==> config.mk <==
export PLATFORM = ihp-sg13g2
export DESIGN_NAME = inst_queue
export DESIGN_NICKNAME = d
export VERILOG_FILES = /design/src/rtl/inst_queue.sv
export SDC_FILE = /design/constraint.sdc
export NUM_CORES = 1
export LEC_CHECK = 0
export BUFFER_PORTS_ARGS = -buffer_cell sg13g2_buf_2
export CAP_MARGIN = 30
export CORE_MARGIN = 22
export CORE_UTILIZATION = 55
export CTS_BUF_LIST = sg13g2_buf_2
export CTS_CLUSTER_DIAMETER = 60
export CTS_CLUSTER_SIZE = 6
export DETAILED_ROUTE_END_ITERATION = 8
export GPL_TIMING_DRIVEN = 0
export PLACE_DENSITY_LB_ADDON = 0.25
export SLEW_MARGIN = 20
export SYNTH_ARGS = -nofsm -noshare
export SYNTH_HDL_FRONTEND = slang
export SYNTH_SLANG_ARGS = --single-unit
==> constraint.sdc <==
create_clock -name clk -period 2.5 [get_ports clk]
set_clock_uncertainty 0.1 [all_clocks]
set_input_delay 0.375 -clock clk [delete_from_list [all_inputs] [get_ports clk]]
set_output_delay 0.375 -clock clk [all_outputs]
set_load 0.05 [all_outputs]
==> src/rtl/inst_queue.sv <==
// Instruction queue between fetch and decode: circular FIFO of {pc, inst} pairs
// with first-word-fall-through head, single-cycle flush and NOP output when empty.
module inst_queue #(
    parameter int          DEPTH    = 8,
    parameter int          PTR_W    = $clog2(DEPTH),
    parameter logic [31:0] NOP_INST = 32'h0000_0013
) (
    input  logic             clk,
    input  logic             reset,
    input  logic             flush,
    input  logic             enq_valid,
    output logic             enq_ready,
    input  logic [31:0]      enq_inst,
    input  logic [31:0]      enq_pc,
    output logic             deq_valid,
    input  logic             deq_ready,
    output logic [31:0]      deq_inst,
    output logic [31:0]      deq_pc,
    output logic [PTR_W:0]   count
);

    localparam logic [PTR_W:0]   FULL_CNT = (PTR_W+1)'(DEPTH);
    localparam logic [PTR_W:0]   CNT_ONE  = (PTR_W+1)'(1);
    localparam logic [PTR_W-1:0] PTR_ONE  = PTR_W'(1);

    logic [63:0]      mem [DEPTH];
    logic [PTR_W-1:0] rd_ptr;
    logic [PTR_W-1:0] wr_ptr;
    logic             empty;
    logic             full;
    logic             enq_fire;
    logic             deq_fire;

    assign empty     = (count == '0);
    assign full      = (count == FULL_CNT);
    // Ready/valid depend only on registered state and flush, so a full queue
    // never accepts even when the head is consumed in the same cycle.
    assign enq_ready = ~full & ~flush;
    assign deq_valid = ~empty & ~flush;
    assign enq_fire  = enq_valid & enq_ready;
    assign deq_fire  = deq_valid & deq_ready;

    always_comb begin
        deq_inst = NOP_INST;
        deq_pc   = '0;
        if (!empty) begin
            {deq_pc, deq_inst} = mem[rd_ptr];
        end
    end

    // Storage is data only and carries no reset.
    always_ff @(posedge clk) begin
        if (enq_fire && !reset) begin
            mem[wr_ptr] <= {enq_pc, enq_inst};
        end
    end

    always_ff @(posedge clk or posedge reset) begin
        if (reset) begin
            rd_ptr <= '0;
            wr_ptr <= '0;
            count  <= '0;
        end else if (flush) begin
            rd_ptr <= '0;
            wr_ptr <= '0;
            count  <= '0;
        end else begin
            if (enq_fire) begin
                wr_ptr <= wr_ptr + PTR_ONE;
            end
            if (deq_fire) begin
                rd_ptr <= rd_ptr + PTR_ONE;
            end
            case ({enq_fire, deq_fire})
                2'b10:   count <= count + CNT_ONE;
                2'b01:   count <= count - CNT_ONE;
                default: count <= count;
            endcase
        end
    end

    // Occupancy must agree with the pointer distance; a full queue has equal pointers.
    a_count_max: assert property (@(posedge clk) disable iff (reset) count <= FULL_CNT);
    a_ptr_dist:  assert property (@(posedge clk) disable iff (reset)
                                  count[PTR_W-1:0] == PTR_W'(wr_ptr - rd_ptr));
    a_no_ovf:    assert property (@(posedge clk) disable iff (reset) !(enq_fire && full));
    a_no_udf:    assert property (@(posedge clk) disable iff (reset) !(deq_fire && empty));

endmodule

# [After elaboration in Yosys (flattened, before gate mapping)]
# Memory sizes are Yosys's and may differ from the RTL's.
# Index checks and enable logic that the tools add are counted.
[totals] regBits=10 ramBits=512 inputBits=69 out_inout_bits=70 word_cells=34 mem_count=1
[op_classes] n_addsub=4 n_eq_ne=3 mux=10 bitwise=7 n_reduce_logical=6
[mem_list] name="mem" words=8 word_bits=64 read_ports=1 rd_clocked_by_memory_dff=0 write_ports=1 line="26" source="logic [63:0] mem [DEPTH];"
[op_table] cell="$mux 32" count=2
[op_table] cell="$mux 3" count=4
[op_table] cell="$pmux 4 s2" count=1
[op_table] cell="$add 3x1->3 const B" count=2
[op_table] cell="$add 4x1->4 const B" count=1
[op_table] cell="$and 1x1->1" count=4
[op_table] cell="$eq 4x4->1 const B" count=1
[op_table] cell="$logic_not 4->1" count=1
[op_table] cell="$mux 4" count=1
[op_table] cell="$reduce_bool 2->1" count=2
[op_table] cell="$sub 4x1->4 const B" count=1
[op_table] cell="$not 1->1" count=3
[op_table] cell="$reduce_bool 3->1" count=1
[op_table] cell="$eq 2x1->1 const B" count=1
[op_table] cell="$eq 2x2->1 const B" count=1
[op_table] cell="$mux 1" count=2
[op_table] cell="$logic_and 1x1->1" count=1
[op_table] cell="$logic_not 1->1" count=1

# [Depth between registers and ports, before layout]
# Gate-level depths: netlist of the first run.
[depth] ltp_word=7 ltp_mapped=8 mapped_depth_nobuf=4

# [Least setup slack after synthesis of the first run]
# OpenSTA, ideal clock, no wires.
[synth_path] path_type="register to output" start="register count[3]" end="output deq_inst[0]" arrival_ps=1317 t_required_ps=2025 slack_ps=708 path_stages_with_launch=8 n_path_buf=4 path_cell_list="dfrbpq_1 > buf_8 > or4_1 > buf_2 > and2_1 > buf_4 > buf_2 > a22oi_1"
[synth_via] elab_chain_cells=2
[synth_lines] element="start, declared" line="19" source="output logic [PTR_W:0] count"
[synth_lines] element="start signal, assigned" line="75" source="2'b10: count <= count + CNT_ONE;"
[synth_lines] element="start signal, assigned" line="76" source="2'b01: count <= count - CNT_ONE;"
[synth_lines] element="start signal, assigned" line="77" source="default: count <= count;"
[synth_lines] element="$logic_not 4->1" line="34" source="assign empty = (count == '0);"
[synth_lines] element="$mux 32" line="46" source="if (!empty) begin"
[synth_lines] element="end, declared" line="17" source="output logic [31:0] deq_inst,"
# No other way between the ends.

# [Worst setup path after layout of the first run]
[layout_path] start="register count[2]" end="output deq_pc[2]"
[layout_via] elab_chain_cells=2
[layout_lines] element="$logic_not 4->1" line="34"
[layout_lines] element="$mux 32" line="46"
[layout_lines] element="end, declared" line="18" source="output logic [31:0] deq_pc,"
# No other way between the ends.

==> PnR_summary.wiki, run 1 <==
{| class="wikitable"
! Metric !! Value
|-
| Via count of the first global-routing pass || 15,900
|-
| Slew Limit Fails || 0
|-
| Kind of cell adding the most delay to the critical path || buffers and inverters
|-
| Initial Utilization || 0.558
|-
| Critical path start-end classification || flop to output port
|-
| Routed wire length || 84.4 mm
|-
| Wire length on Metal3 || about 38 mm
|-
| Pin count of the biggest net entering global routing || 17
|-
| Final setup violation count || 0
|-
| Htree depth || 4
|-
| Placement Setup Slack || -0.219 ns
|-
| Result of the run || complete, but fails checks
|-
| Clock sink total || roughly 520
|-
| Routed length on Metal4 || between 1 and 1.5 mm
|-
| Final period utilization || 0.954
|-
| 1st-iter DRT viols || 652
|-
| Switching share of power || 0.180
|-
| Clock latency at the later pin of the worst-skew pair || 0.59 ns
|-
| Post-DP HPWL || slightly above 60 mm
|-
| Logic depth of the worst register-to-register path || 10
|-
| Critical path buffers and inverters || 6
|-
| Share of total power in combinational logic || 0.135
|-
| Worst-Margin Slew || ~0.50 ns
|-
| Post-synthesis instance area || 0.0441 mm²
|-
| Wire length of the first global-routing pass || 125 mm
|-
| Worst voltage drop across the vdd grid || 4.20 mV
|-
| First-pass iteration count of the detailed router || 4
|-
| Highest fanout seen on the critical path || 8
|-
| Die Span X || 327 µm
|-
| Number of cells on the worst hold path || 1
|-
| Root buffer cell || buf_2
|-
| FF+latch count, synth || 522
|-
| Final WS setup || 0.116 ns
|-
| Commonest cells after routing, fill and taps aside || 518 x dfrbpq_1, 513 x mux2_1, 512 x tiehi
|-
| Total Neg Setup Slack || 0 ns
|-
| Final layout net count || roughly 2,500
|-
| Max-fanout violation count || 1
|-
| Largest buffer count on any clock path || 3
|-
| Power density over cell area || approximately 350 mW/mm²
|-
| Worst hold margin || 0.225 ns
|-
| Fraction of power consumed by the clock network || 0.154
|-
| Final cell area excluding filler cells || around 0.053 mm²
|-
| Post-detailed-route via-to-cell ratio || between 5 and 6
|-
| Reported leakage power || 2040 nW
|-
| Unrepaired setup endpoints after global routing || yes
|-
| DR WL/cell || around 35 µm
|-
| Tapcells inserted || 0
|-
| Die outline height || approximately 330 µm
|-
| Violations in the final reports || max-fanout violations
|-
| Sequential cell area fraction in the yosys report || 0.579
|-
| Warnings, synthesis || 1
|-
| Post-layout power || 18.2 mW
|-
| Nature of the critical path startpoint || flop
|-
| Metal2 usage in global routing || 0.243
|-
| Area growth syn-to-layout || 19.3%
|-
| Grt ovf || 0
|-
| Mean instance size in the synthesized netlist || 28.6 µm²
|-
| Highest attainable clock frequency || between 0.4 and 0.5 GHz
|-
| Metal3 Use GR || 0.172
|-
| Antenna diode instance count || 0
|-
| Post-Place Cell Area || 0.0492 mm²
|-
| CTS Buf Count || 106
|-
| Metal2 Routed Length || 44.7 mm
|-
| Worst Setup End Kind || output port
|-
| Worst path required time || 2.03 ns
|-
| Clk pin slew, worst setup/hold paths || 0.07 ns
|-
| Antenna violations before repair || 1
|-
| Leading cell type in the layout, fill and taps excluded || dfrbpq_1
|-
| Levels on crit path || 9
|-
| Number of max-cap violations || 0
|-
| Routed vias || between 10,000 and 15,000
|-
| Internal power summed over all cells || 14.9 mW
|-
| Number of library cell types mapped by synthesis || 35
|-
| Sw power || 3.28 mW
|-
| Longest individual stage delay on the worst path || roughly 0.22 ns
|-
| Proportion of layout cells with a drive suffix above 1 || 0.144
|-
| Number of failing hold endpoints at the final stage || 0
|-
| Period minus WS final || 2.38 ns
|-
| Total placed cells including tap cells || around 2,200
|-
| Busiest layer in global routing || Metal2
|-
| Area of the placeable core || around 0.08 mm²
|-
| Slew headroom || 0.799
|-
| Worst path arrival time || 1.91 ns
|-
| Classification of the worst-slack hold path || flop to flop
|-
| CP max-delay cell || or4_1
|-
| Clock tree from TritonCTS || built
|-
| Gp weighted congestion || 0.519
|-
| Die area || 0.107 mm²
|-
| End-of-flow core utilization || 0.666
|-
| Cell seen most often among critical-path stages || buf_8
|-
| Critical path cell sequence || buf_8 -> or4_1 -> and2_2 -> buf_16 -> buf_2 -> buf_8 -> a22oi_1 -> inv_1 -> buf_4
|-
| Total routing usage reported by global routing || 0.102
|-
| Number of nets with antenna violations after routing || 0
|-
| Ports placed on the boundary || 139
|-
| Power share of the sequential group || 0.712
|-
| Final standard cell count with taps included and fillers excluded || 2,432
|-
| I/O Buffers || 72
|-
| Post-Synthesis Cells || 1,542
|-
| Global-route track usage on Metal4 || 0.00220
|-
| Residual DRC count || 0
|-
| Row count || 74
|}
cell usage after synthesis:
cell type	instances	area [µm²]
mux2_1	513	9310
nand3_1	6	54.4
or4_1	1	14.5
buf_4	9	131
nor4_2	1	21.8
and2_1	1	9.07
or3_1	1	12.7
a21o_1	1	12.7
dfrbpq_1	522	25600
nor2_1	15	109
nor2b_1	2	18.1
inv_1	70	381
nor3_1	2	18.1
xor2_1	3	43.5
nand4_1	2	21.8
buf_8	61	1440
mux4_1	128	4880
nor2_2	1	10.9
a21oi_1	4	36.3
tiehi	1	7.26
or2_1	3	27.2
xnor2_1	3	43.5
nand2b_1	2	18.1
buf_1	76	552
nor4_1	3	32.7
o21ai_1	3	27.2
a221oi_1	1	14.5
a22oi_1	64	694
and3_1	1	12.7
buf_16	6	272
buf_2	25	227
nand2_1	6	43.5
nor2b_2	1	12.7
a21oi_2	2	29.0
nand3b_1	2	25.4
metal layers:
layer,vias to the layer above,part of all wire
Metal5,-,0.00037
Metal4,4,0.014
Metal3,168,0.46
Metal2,6718,0.53
Metal1,7397,-
final timing paths:
path                                 start  slack (ns)          to
min in group asynchronous            reset        0.63   rd_ptr[0]
max in group asynchronous            reset        1.48   wr_ptr[2]
worst max-delay path              count[2]        0.12   deq_pc[2]
worst min register to register  mem[0][42]        0.23  mem[0][42]
worst max register to register    count[2]        0.29  mem[6][62]
worst min-delay path            mem[0][42]        0.23  mem[0][42]
power by group through the flow:
stage	clock, mW	sequential (mW)	combinational [mW]
final	2.80	13.0	2.45
after global routing	3.10	13.0	2.61
after CTS	2.78	13.0	2.35
after detailed placement	0	13.2	2.23
after global placement	0	13.1	2.15
after floorplan	0	13.0	1.80
area by class of cell:
type,instances,area (µm²)
fillers,3406,26400
flip-flops and latches,522,25600
multi-input cells,772,15600
tie cells,512,3720
repair buffers,262,3570
plain buffers,174,2750
clock buffers,113,1030
inverters,70,390
clock inverters,7,49.0
repair_timing:
| item | in CTS | in global routing |
|---|---|---|
| gates resized for setup | 99 | 85 |
| hold endpoints to repair | 509 | 4 |
| pin swaps | 8 | 16 |
| cloned | 0 | 0 |
| setup endpoints to repair | 63 | 63 |
| hold buffers | 67 | 2 |
| setup buffers | 4 | 18 |
sequential cells by signal, summed over array words and instances, names as in the netlist:
name,count
mem,512
count,4
rd_ptr,3
wr_ptr,3
cells by family after synthesis:
group / synth area share
muxes: 0.321
DFF: 0.579
buffers and inverters: 0.0680
AOI/OAI and AO/OA: 0.0184
and+or+nand+nor: 0.0105
xor gates and xnor gates: 0.00197
other: 0.000164
(Power assumes the default switching activity.)
==> run 2, diff against run 1 <==
==> constraint.sdc (replaced) <==
create_clock -name clk -period 2.9 [get_ports clk]
set_clock_uncertainty 0.1 [all_clocks]
set_input_delay 0.435 -clock clk [delete_from_list [all_inputs] [get_ports clk]]
set_output_delay 0.435 -clock clk [all_outputs]
set_load 0.05 [all_outputs]
==> PnR_summary.wiki, run 2 (same netlist as run 1, synthesis figures left out) <==
{| class="wikitable"
! Metric !! Value
|-
| Result of the run || complete, but fails checks
|-
| Violations in the final reports || max-fanout violations
|-
| Grt ovf || 0
|-
| Filler cells || around 3,500
|-
| Worst voltage drop across the vdd grid || approximately 4.4 mV
|-
| Residual DRC count || 0
|-
| Post-detailed-route via-to-cell ratio || 5.88
|-
| Largest buffer count on any clock path || 3
|-
| Logic depth of the worst register-to-register path || 10
|-
| Row count || 74
|-
| Worst hold margin || 0.141 ns
|-
| Post-Place Cell Area || 0.0492 mm²
|-
| Final WS setup || 0.207 ns
|-
| Worst Setup End Kind || output port
|-
| Power density over cell area || about 300 mW/mm²
|-
| Highest fanout seen on the critical path || 8
|-
| Htree depth || 4
|-
| Routed wire length || 84.1 mm
|-
| Ports placed on the boundary || ~140
|-
| Critical path cell sequence || buf_2 -> buf_2 -> buf_1 -> mux4_1 -> a22oi_1 -> inv_1 -> buf_2
|-
| Worst-Margin Slew || 0.580 ns
|-
| I/O Buffers || ~70
|-
| Total placed cells including tap cells || 2,224
|-
| Total routing usage reported by global routing || 0.101
|-
| Flip-flop and latch area || 0.0256 mm²
|-
| Total Neg Setup Slack || 0 ns
|-
| Nature of the critical path startpoint || flop
|-
| CTS Buf Count || 106
|-
| Max-fanout violation count || 1
|-
| Cell seen most often among critical-path stages || buf_2
|-
| Flip-flop count of the largest register, all copies and words added || between 500 and 600
|-
| Final layout net count || 2,468
|-
| DR WL/cell || 34.9 µm
|-
| Reported leakage power || just over 2000 nW
|-
| Slew Limit Fails || 0
|-
| Largest registers ranked by flip-flop count || mem x512, count x4
|-
| Slew headroom || 0.769
|-
| End-of-flow core utilization || 0.652
|-
| Register containing the most flip-flops in the final layout || mem
|-
| Number of cells on the worst hold path || 6
|-
| Final cell area excluding filler cells || 0.0516 mm²
|-
| Highest attainable clock frequency || roughly 0.37 GHz
|-
| Gp weighted congestion || 0.519
|-
| Root buffer cell || buf_2
|-
| Commonest cells after routing, fill and taps aside || 521 x dfrbpq_1, 513 x mux2_1, 512 x tiehi
|-
| Period minus WS final || ~2.7 ns
|-
| Final setup violation count || 0
|-
| Critical path start-end classification || flop to output port
|-
| Wire length of the first global-routing pass || 123 mm
|-
| Leading cell type in the layout, fill and taps excluded || dfrbpq_1
|-
| CP max-delay cell || buf_1
|-
| Die outline height || 327 µm
|-
| Area of the placeable core || 0.0791 mm²
|-
| Pin count of the biggest net entering global routing || 17
|-
| Classification of the worst-slack hold path || primary input to flop
|-
| Proportion of layout cells with a drive suffix above 1 || 0.136
|-
| First-pass iteration count of the detailed router || 4
|-
| Origin of the worst min-delay path || enq_valid
|-
| Post-DP HPWL || 62.3 mm
|-
| Area used by multi-input combinational logic || 0.0156 mm²
|-
| Placement Setup Slack || 0.121 ns
|-
| Antenna violations before repair || 1
|-
| Clock latency at the later pin of the worst-skew pair || 0.58 ns
|-
| Post-layout power || 15.6 mW
|-
| Area growth syn-to-layout || 16.9%
|-
| Tapcells inserted || 0
|-
| Longest individual stage delay on the worst path || 0.38 ns
|-
| Worst Hold Path EP || wr_ptr[1]
|-
| Initial Utilization || 0.558
|-
| Die area || around 0.11 mm²
|-
| Clk pin slew, worst setup/hold paths || ~0.080 ns
|-
| Unrepaired setup endpoints after global routing || no
|-
| Clock tree from TritonCTS || built
|-
| Via count of the first global-routing pass || around 16,000
|-
| Routed vias || roughly 14,000
|-
| Final period utilization || 0.929
|-
| Die Span X || 327 µm
|-
| 1st-iter DRT viols || 580
|-
| RR Endpoint || mem[2][39]
|-
| Worst path required time || about 2.4 ns
|-
| Antenna diode instance count || 0
|-
| Number of failing hold endpoints at the final stage || 0
|-
| Worst path arrival time || 2.16 ns
|-
| Number of nets with antenna violations after routing || 0
|-
| Flop2flop setup slack || 0.55 ns
|-
| Number of max-cap violations || 0
|-
| Worst r2r src || count[3]
|-
| Final standard cell count with taps included and fillers excluded || 2,411
|-
| Clock sink total || 522
|}
[run 2: critical path: cells and delay by family, from the launching register on]
family / cells / cell delay, ns
buffers and inverters: 5 / 0.90
AO/OA/AOI/OAI: 1 / 0.15
multiplexers: 1 / 0.34
flip-flops: 1 / 0.19
[run 2: what timing repair did]
item,in CTS,in global routing
hold buffers,2,65
setup endpoints to repair,56,61
pin swaps,2,4
hold endpoints to repair,3,504
setup buffers,0,0
gates resized for setup,18,38
[run 2: worst max path at each step]
stage / cells past startpoint / from / end / slack [ns]
CTS: 10 / count[3] / deq_inst[1] / 0.0002
global route: 8 / rd_ptr[0] / deq_pc[0] / 0.006
floorplan: 7 / count[3] / deq_inst[0] / 1.05
finish: 7 / rd_ptr[0] / deq_inst[12] / 0.21
global placement: 7 / rd_ptr[0] / deq_inst[18] / 0.82
detailed placement: 10 / reset / mem[2][40] / 0.12
[run 2: cell type report]
| type | instances | share of cell area |
|---|---|---|
| Clock buffer | 113 | 0.0199 |
| Timing Repair Buffer | 238 | 0.0514 |
| Clock inverter | 7 | 0.000950 |
| Sequential cell | 522 | 0.496 |
| Inverter | 70 | 0.00739 |
| Multi-Input combinational cell | 772 | 0.302 |
| Tie cell | 512 | 0.0720 |
| Buffer | 177 | 0.0509 |
[run 2: power by group]
group          internal [mW]  switching, mW
registers               10.9          0.306
logic                   1.14          0.872
clock network          0.778           1.62
[run 2: metal layers]
metal	up-vias	global-route usage	routed length, µm
Metal5	-	0	46
Metal4	7	0.00204	1360
Metal3	176	0.170	38400
Metal2	6646	0.239	44300
Metal1	7347	-	-
==> run 3, diff against run 2 <==
--- a/config.mk
+++ b/config.mk
@@ -6,8 +6,8 @@
 export NUM_CORES = 1
 export LEC_CHECK = 0
 export BUFFER_PORTS_ARGS = -buffer_cell sg13g2_buf_2
-export CAP_MARGIN = 30
-export CORE_MARGIN = 22
+export CAP_MARGIN = 20
+export CORE_MARGIN = 25
 export CORE_UTILIZATION = 55
 export CTS_BUF_LIST = sg13g2_buf_2
 export CTS_CLUSTER_DIAMETER = 60
==> PnR_summary.wiki, run 3 (same netlist as run 1, synthesis figures left out) <==
{| class="wikitable"
! Metric !! Value
|-
| Htree depth || 4
|-
| Final layout net count || 2,468
|-
| Wire length of the first global-routing pass || 124 mm
|-
| End-of-flow core utilization || 0.651
|-
| Grt ovf || 0
|-
| Violations in the final reports || max-fanout violations
|-
| Final setup violation count || 0
|-
| Post-DP HPWL || 61.5 mm
|-
| Antenna violations before repair || 1
|-
| Power density over cell area || 302 mW/mm²
|-
| Sw power || 2.78 mW
|-
| Routed vias || 14,100
|-
| Clock tree from TritonCTS || built
|-
| Die Span X || 333 µm
|-
| Total routing usage reported by global routing || 0.0971
|-
| Initial Utilization || 0.558
|-
| Die outline height || 333 µm
|-
| Number of nets with antenna violations after routing || 0
|-
| Leading cell type in the layout, fill and taps excluded || dfrbpq_1
|-
| Internal power summed over all cells || approximately 13 mW
|-
| Antenna diode instance count || 0
|-
| Period minus WS final || 2.70 ns
|-
| Highest fanout seen on the critical path || 8
|-
| DR WL/cell || 34.7 µm
|-
| Ports placed on the boundary || 139
|-
| Switching share of power || 0.179
|-
| Gp weighted congestion || 0.502
|-
| Pin count of the biggest net entering global routing || 17
|-
| Flip-flop count of the largest register, all copies and words added || 512
|-
| Tapcells inserted || 0
|-
| Commonest cells after routing, fill and taps aside || 522 x dfrbpq_1, 513 x mux2_1, 512 x tiehi
|-
| Residual DRC count || 0
|-
| Slew Limit Fails || 0
|-
| Area growth syn-to-layout || 16.7%
|-
| Root buffer cell || buf_2
|-
| Reported leakage power || 2060 nW
|-
| Result of the run || complete, but fails checks
|-
| Power share of the sequential group || 0.718
|-
| Worst Setup End Kind || output port
|-
| Classification of the worst-slack hold path || primary input to flop
|-
| First-pass iteration count of the detailed router || 4
|-
| Share of total power in combinational logic || 0.129
|-
| Area of the placeable core || 0.0791 mm²
|-
| Fraction of power consumed by the clock network || 0.153
|-
| Critical path start-end classification || flop to output port
|-
| Worst-Margin Slew || 0.603 ns
|-
| Post-detailed-route via-to-cell ratio || roughly 6
|-
| Max-fanout violation count || 1
|-
| Unrepaired setup endpoints after global routing || no
|-
| Post-Place Cell Area || about 0.049 mm²
|-
| Via count of the first global-routing pass || approximately 16,000
|-
| Clock latency at the later pin of the worst-skew pair || about 0.58 ns
|-
| Final cell area excluding filler cells || 0.0515 mm²
|-
| Worst path required time || 2.37 ns
|-
| I/O Buffers || 72
|-
| Number of max-cap violations || 0
|-
| Number of failing hold endpoints at the final stage || 0
|-
| Largest registers ranked by flip-flop count || mem x512, count x4
|-
| Routed wire length || 83.6 mm
|-
| CTS Buf Count || 106
|-
| Register containing the most flip-flops in the final layout || mem
|-
| Largest buffer count on any clock path || 3
|-
| Clock sink total || 522
|-
| Filler cells || 3,556
|-
| Number of setup buffers added after CTS || 0
|-
| Nature of the critical path startpoint || flop
|-
| Worst voltage drop across the vdd grid || roughly 4.6 mV
|-
| Proportion of layout cells with a drive suffix above 1 || 0.135
|-
| Clk pin slew, worst setup/hold paths || 0.08 ns
|-
| Row count || 74
|-
| Worst path arrival time || between 2 and 2.5 ns
|-
| Slew headroom || 0.760
|-
| 1st-iter DRT viols || 499
|-
| Die area || 0.111 mm²
|-
| Highest attainable clock frequency || ~0.37 GHz
|-
| Final period utilization || 0.930
|}
-- run 3: changes by cell type in the layout (fill, tap and decap cells not counted), sizes merged --
cell,before,now
inv,77,76
-- run 3: final timing paths --
path / start / endpoint / slack, ns / cells past startpoint
hold reg to reg: mem[2][56] / mem[2][56] / 0.23 / 1
max in group asynchronous: reset / count[0] / 1.92 / 4
setup / recovery: rd_ptr[0] / deq_pc[11] / 0.20 / 8
setup reg to reg: count[3] / mem[2][24] / 0.51 / 10
min in group asynchronous: reset / wr_ptr[0] / 0.46 / 3
hold / removal: enq_valid / wr_ptr[0] / 0.14 / 6
-- run 3: stage by stage --
stage                     instances  hold WS [ns]  setup slack [ns]  power [mW]  setup TNS, ns
after global placement         2125         0.208             0.814        13.2              0
after global routing           2410        0.0471           0.00698        16.0              0
after floorplan                2053         0.199              1.05        12.8              0
after detailed placement       2224         0.209            0.0954        13.3              0
final                          2410         0.140             0.203        15.6              0
after CTS                      2346       0.00555         -0.000540        15.5      -0.000540
-- run 3: timing repair --
| item | in CTS | in global routing |
|---|---|---|
| hold buffers | 3 | 64 |
| setup endpoints to repair | 56 | 53 |
| pin swaps | 2 | 3 |
| hold endpoints to repair | 5 | 493 |
| gates resized for setup | 12 | 32 |
-- run 3: final cells by class --
| class | count | area, µm² | share of cell area |
|---|---|---|---|
| Tie cell | 512 | 3720 | 0.0721 |
| Inverter | 70 | 381 | 0.00740 |
| Sequential cell | 522 | 25600 | 0.496 |
| Clock inverter | 6 | 45.4 | 0.000880 |
| Buffer | 177 | 2620 | 0.0509 |
| Multi-Input combinational cell | 772 | 15600 | 0.302 |
| Timing Repair Buffer | 238 | 2590 | 0.0504 |
| Clock buffer | 113 | 1030 | 0.0199 |
-- run 3: power by group through the flow --
| stage | sequential, mW | combinational (mW) | clock (mW) |
|---|---|---|---|
| 2_1_floorplan | 11.2 | 1.55 | 0 |
| 3_3_place_gp | 11.3 | 1.86 | 0 |
| 3_5_place_dp | 11.4 | 1.93 | 0 |
| 4_1_cts | 11.2 | 1.94 | 2.39 |
| 5_1_grt | 11.2 | 2.15 | 2.68 |
| 6_report | 11.2 | 2.00 | 2.39 |
-- run 3: critical path, stage by stage, from the launching register on --
cell and delay (ns):
dfrbpq_1 0.19, buf_2 0.16, buf_4 0.19, buf_2 0.16, buf_2 0.27, mux4_1 0.30, a22oi_1 0.08, inv_1 0.08
buf_2 0.15
-- run 3: metal layers --
layer | global-route usage | wire length (µm) | up-vias | part of all wire
Metal1 | - | - | 7340 | -
Metal2 | 0.232 | 44700 | 6588 | 0.54
Metal3 | 0.161 | 38100 | 122 | 0.46
Metal4 | 0.00179 | 684 | 9 | 0.0082
Metal5 | 0 | 78 | - | 0.00093
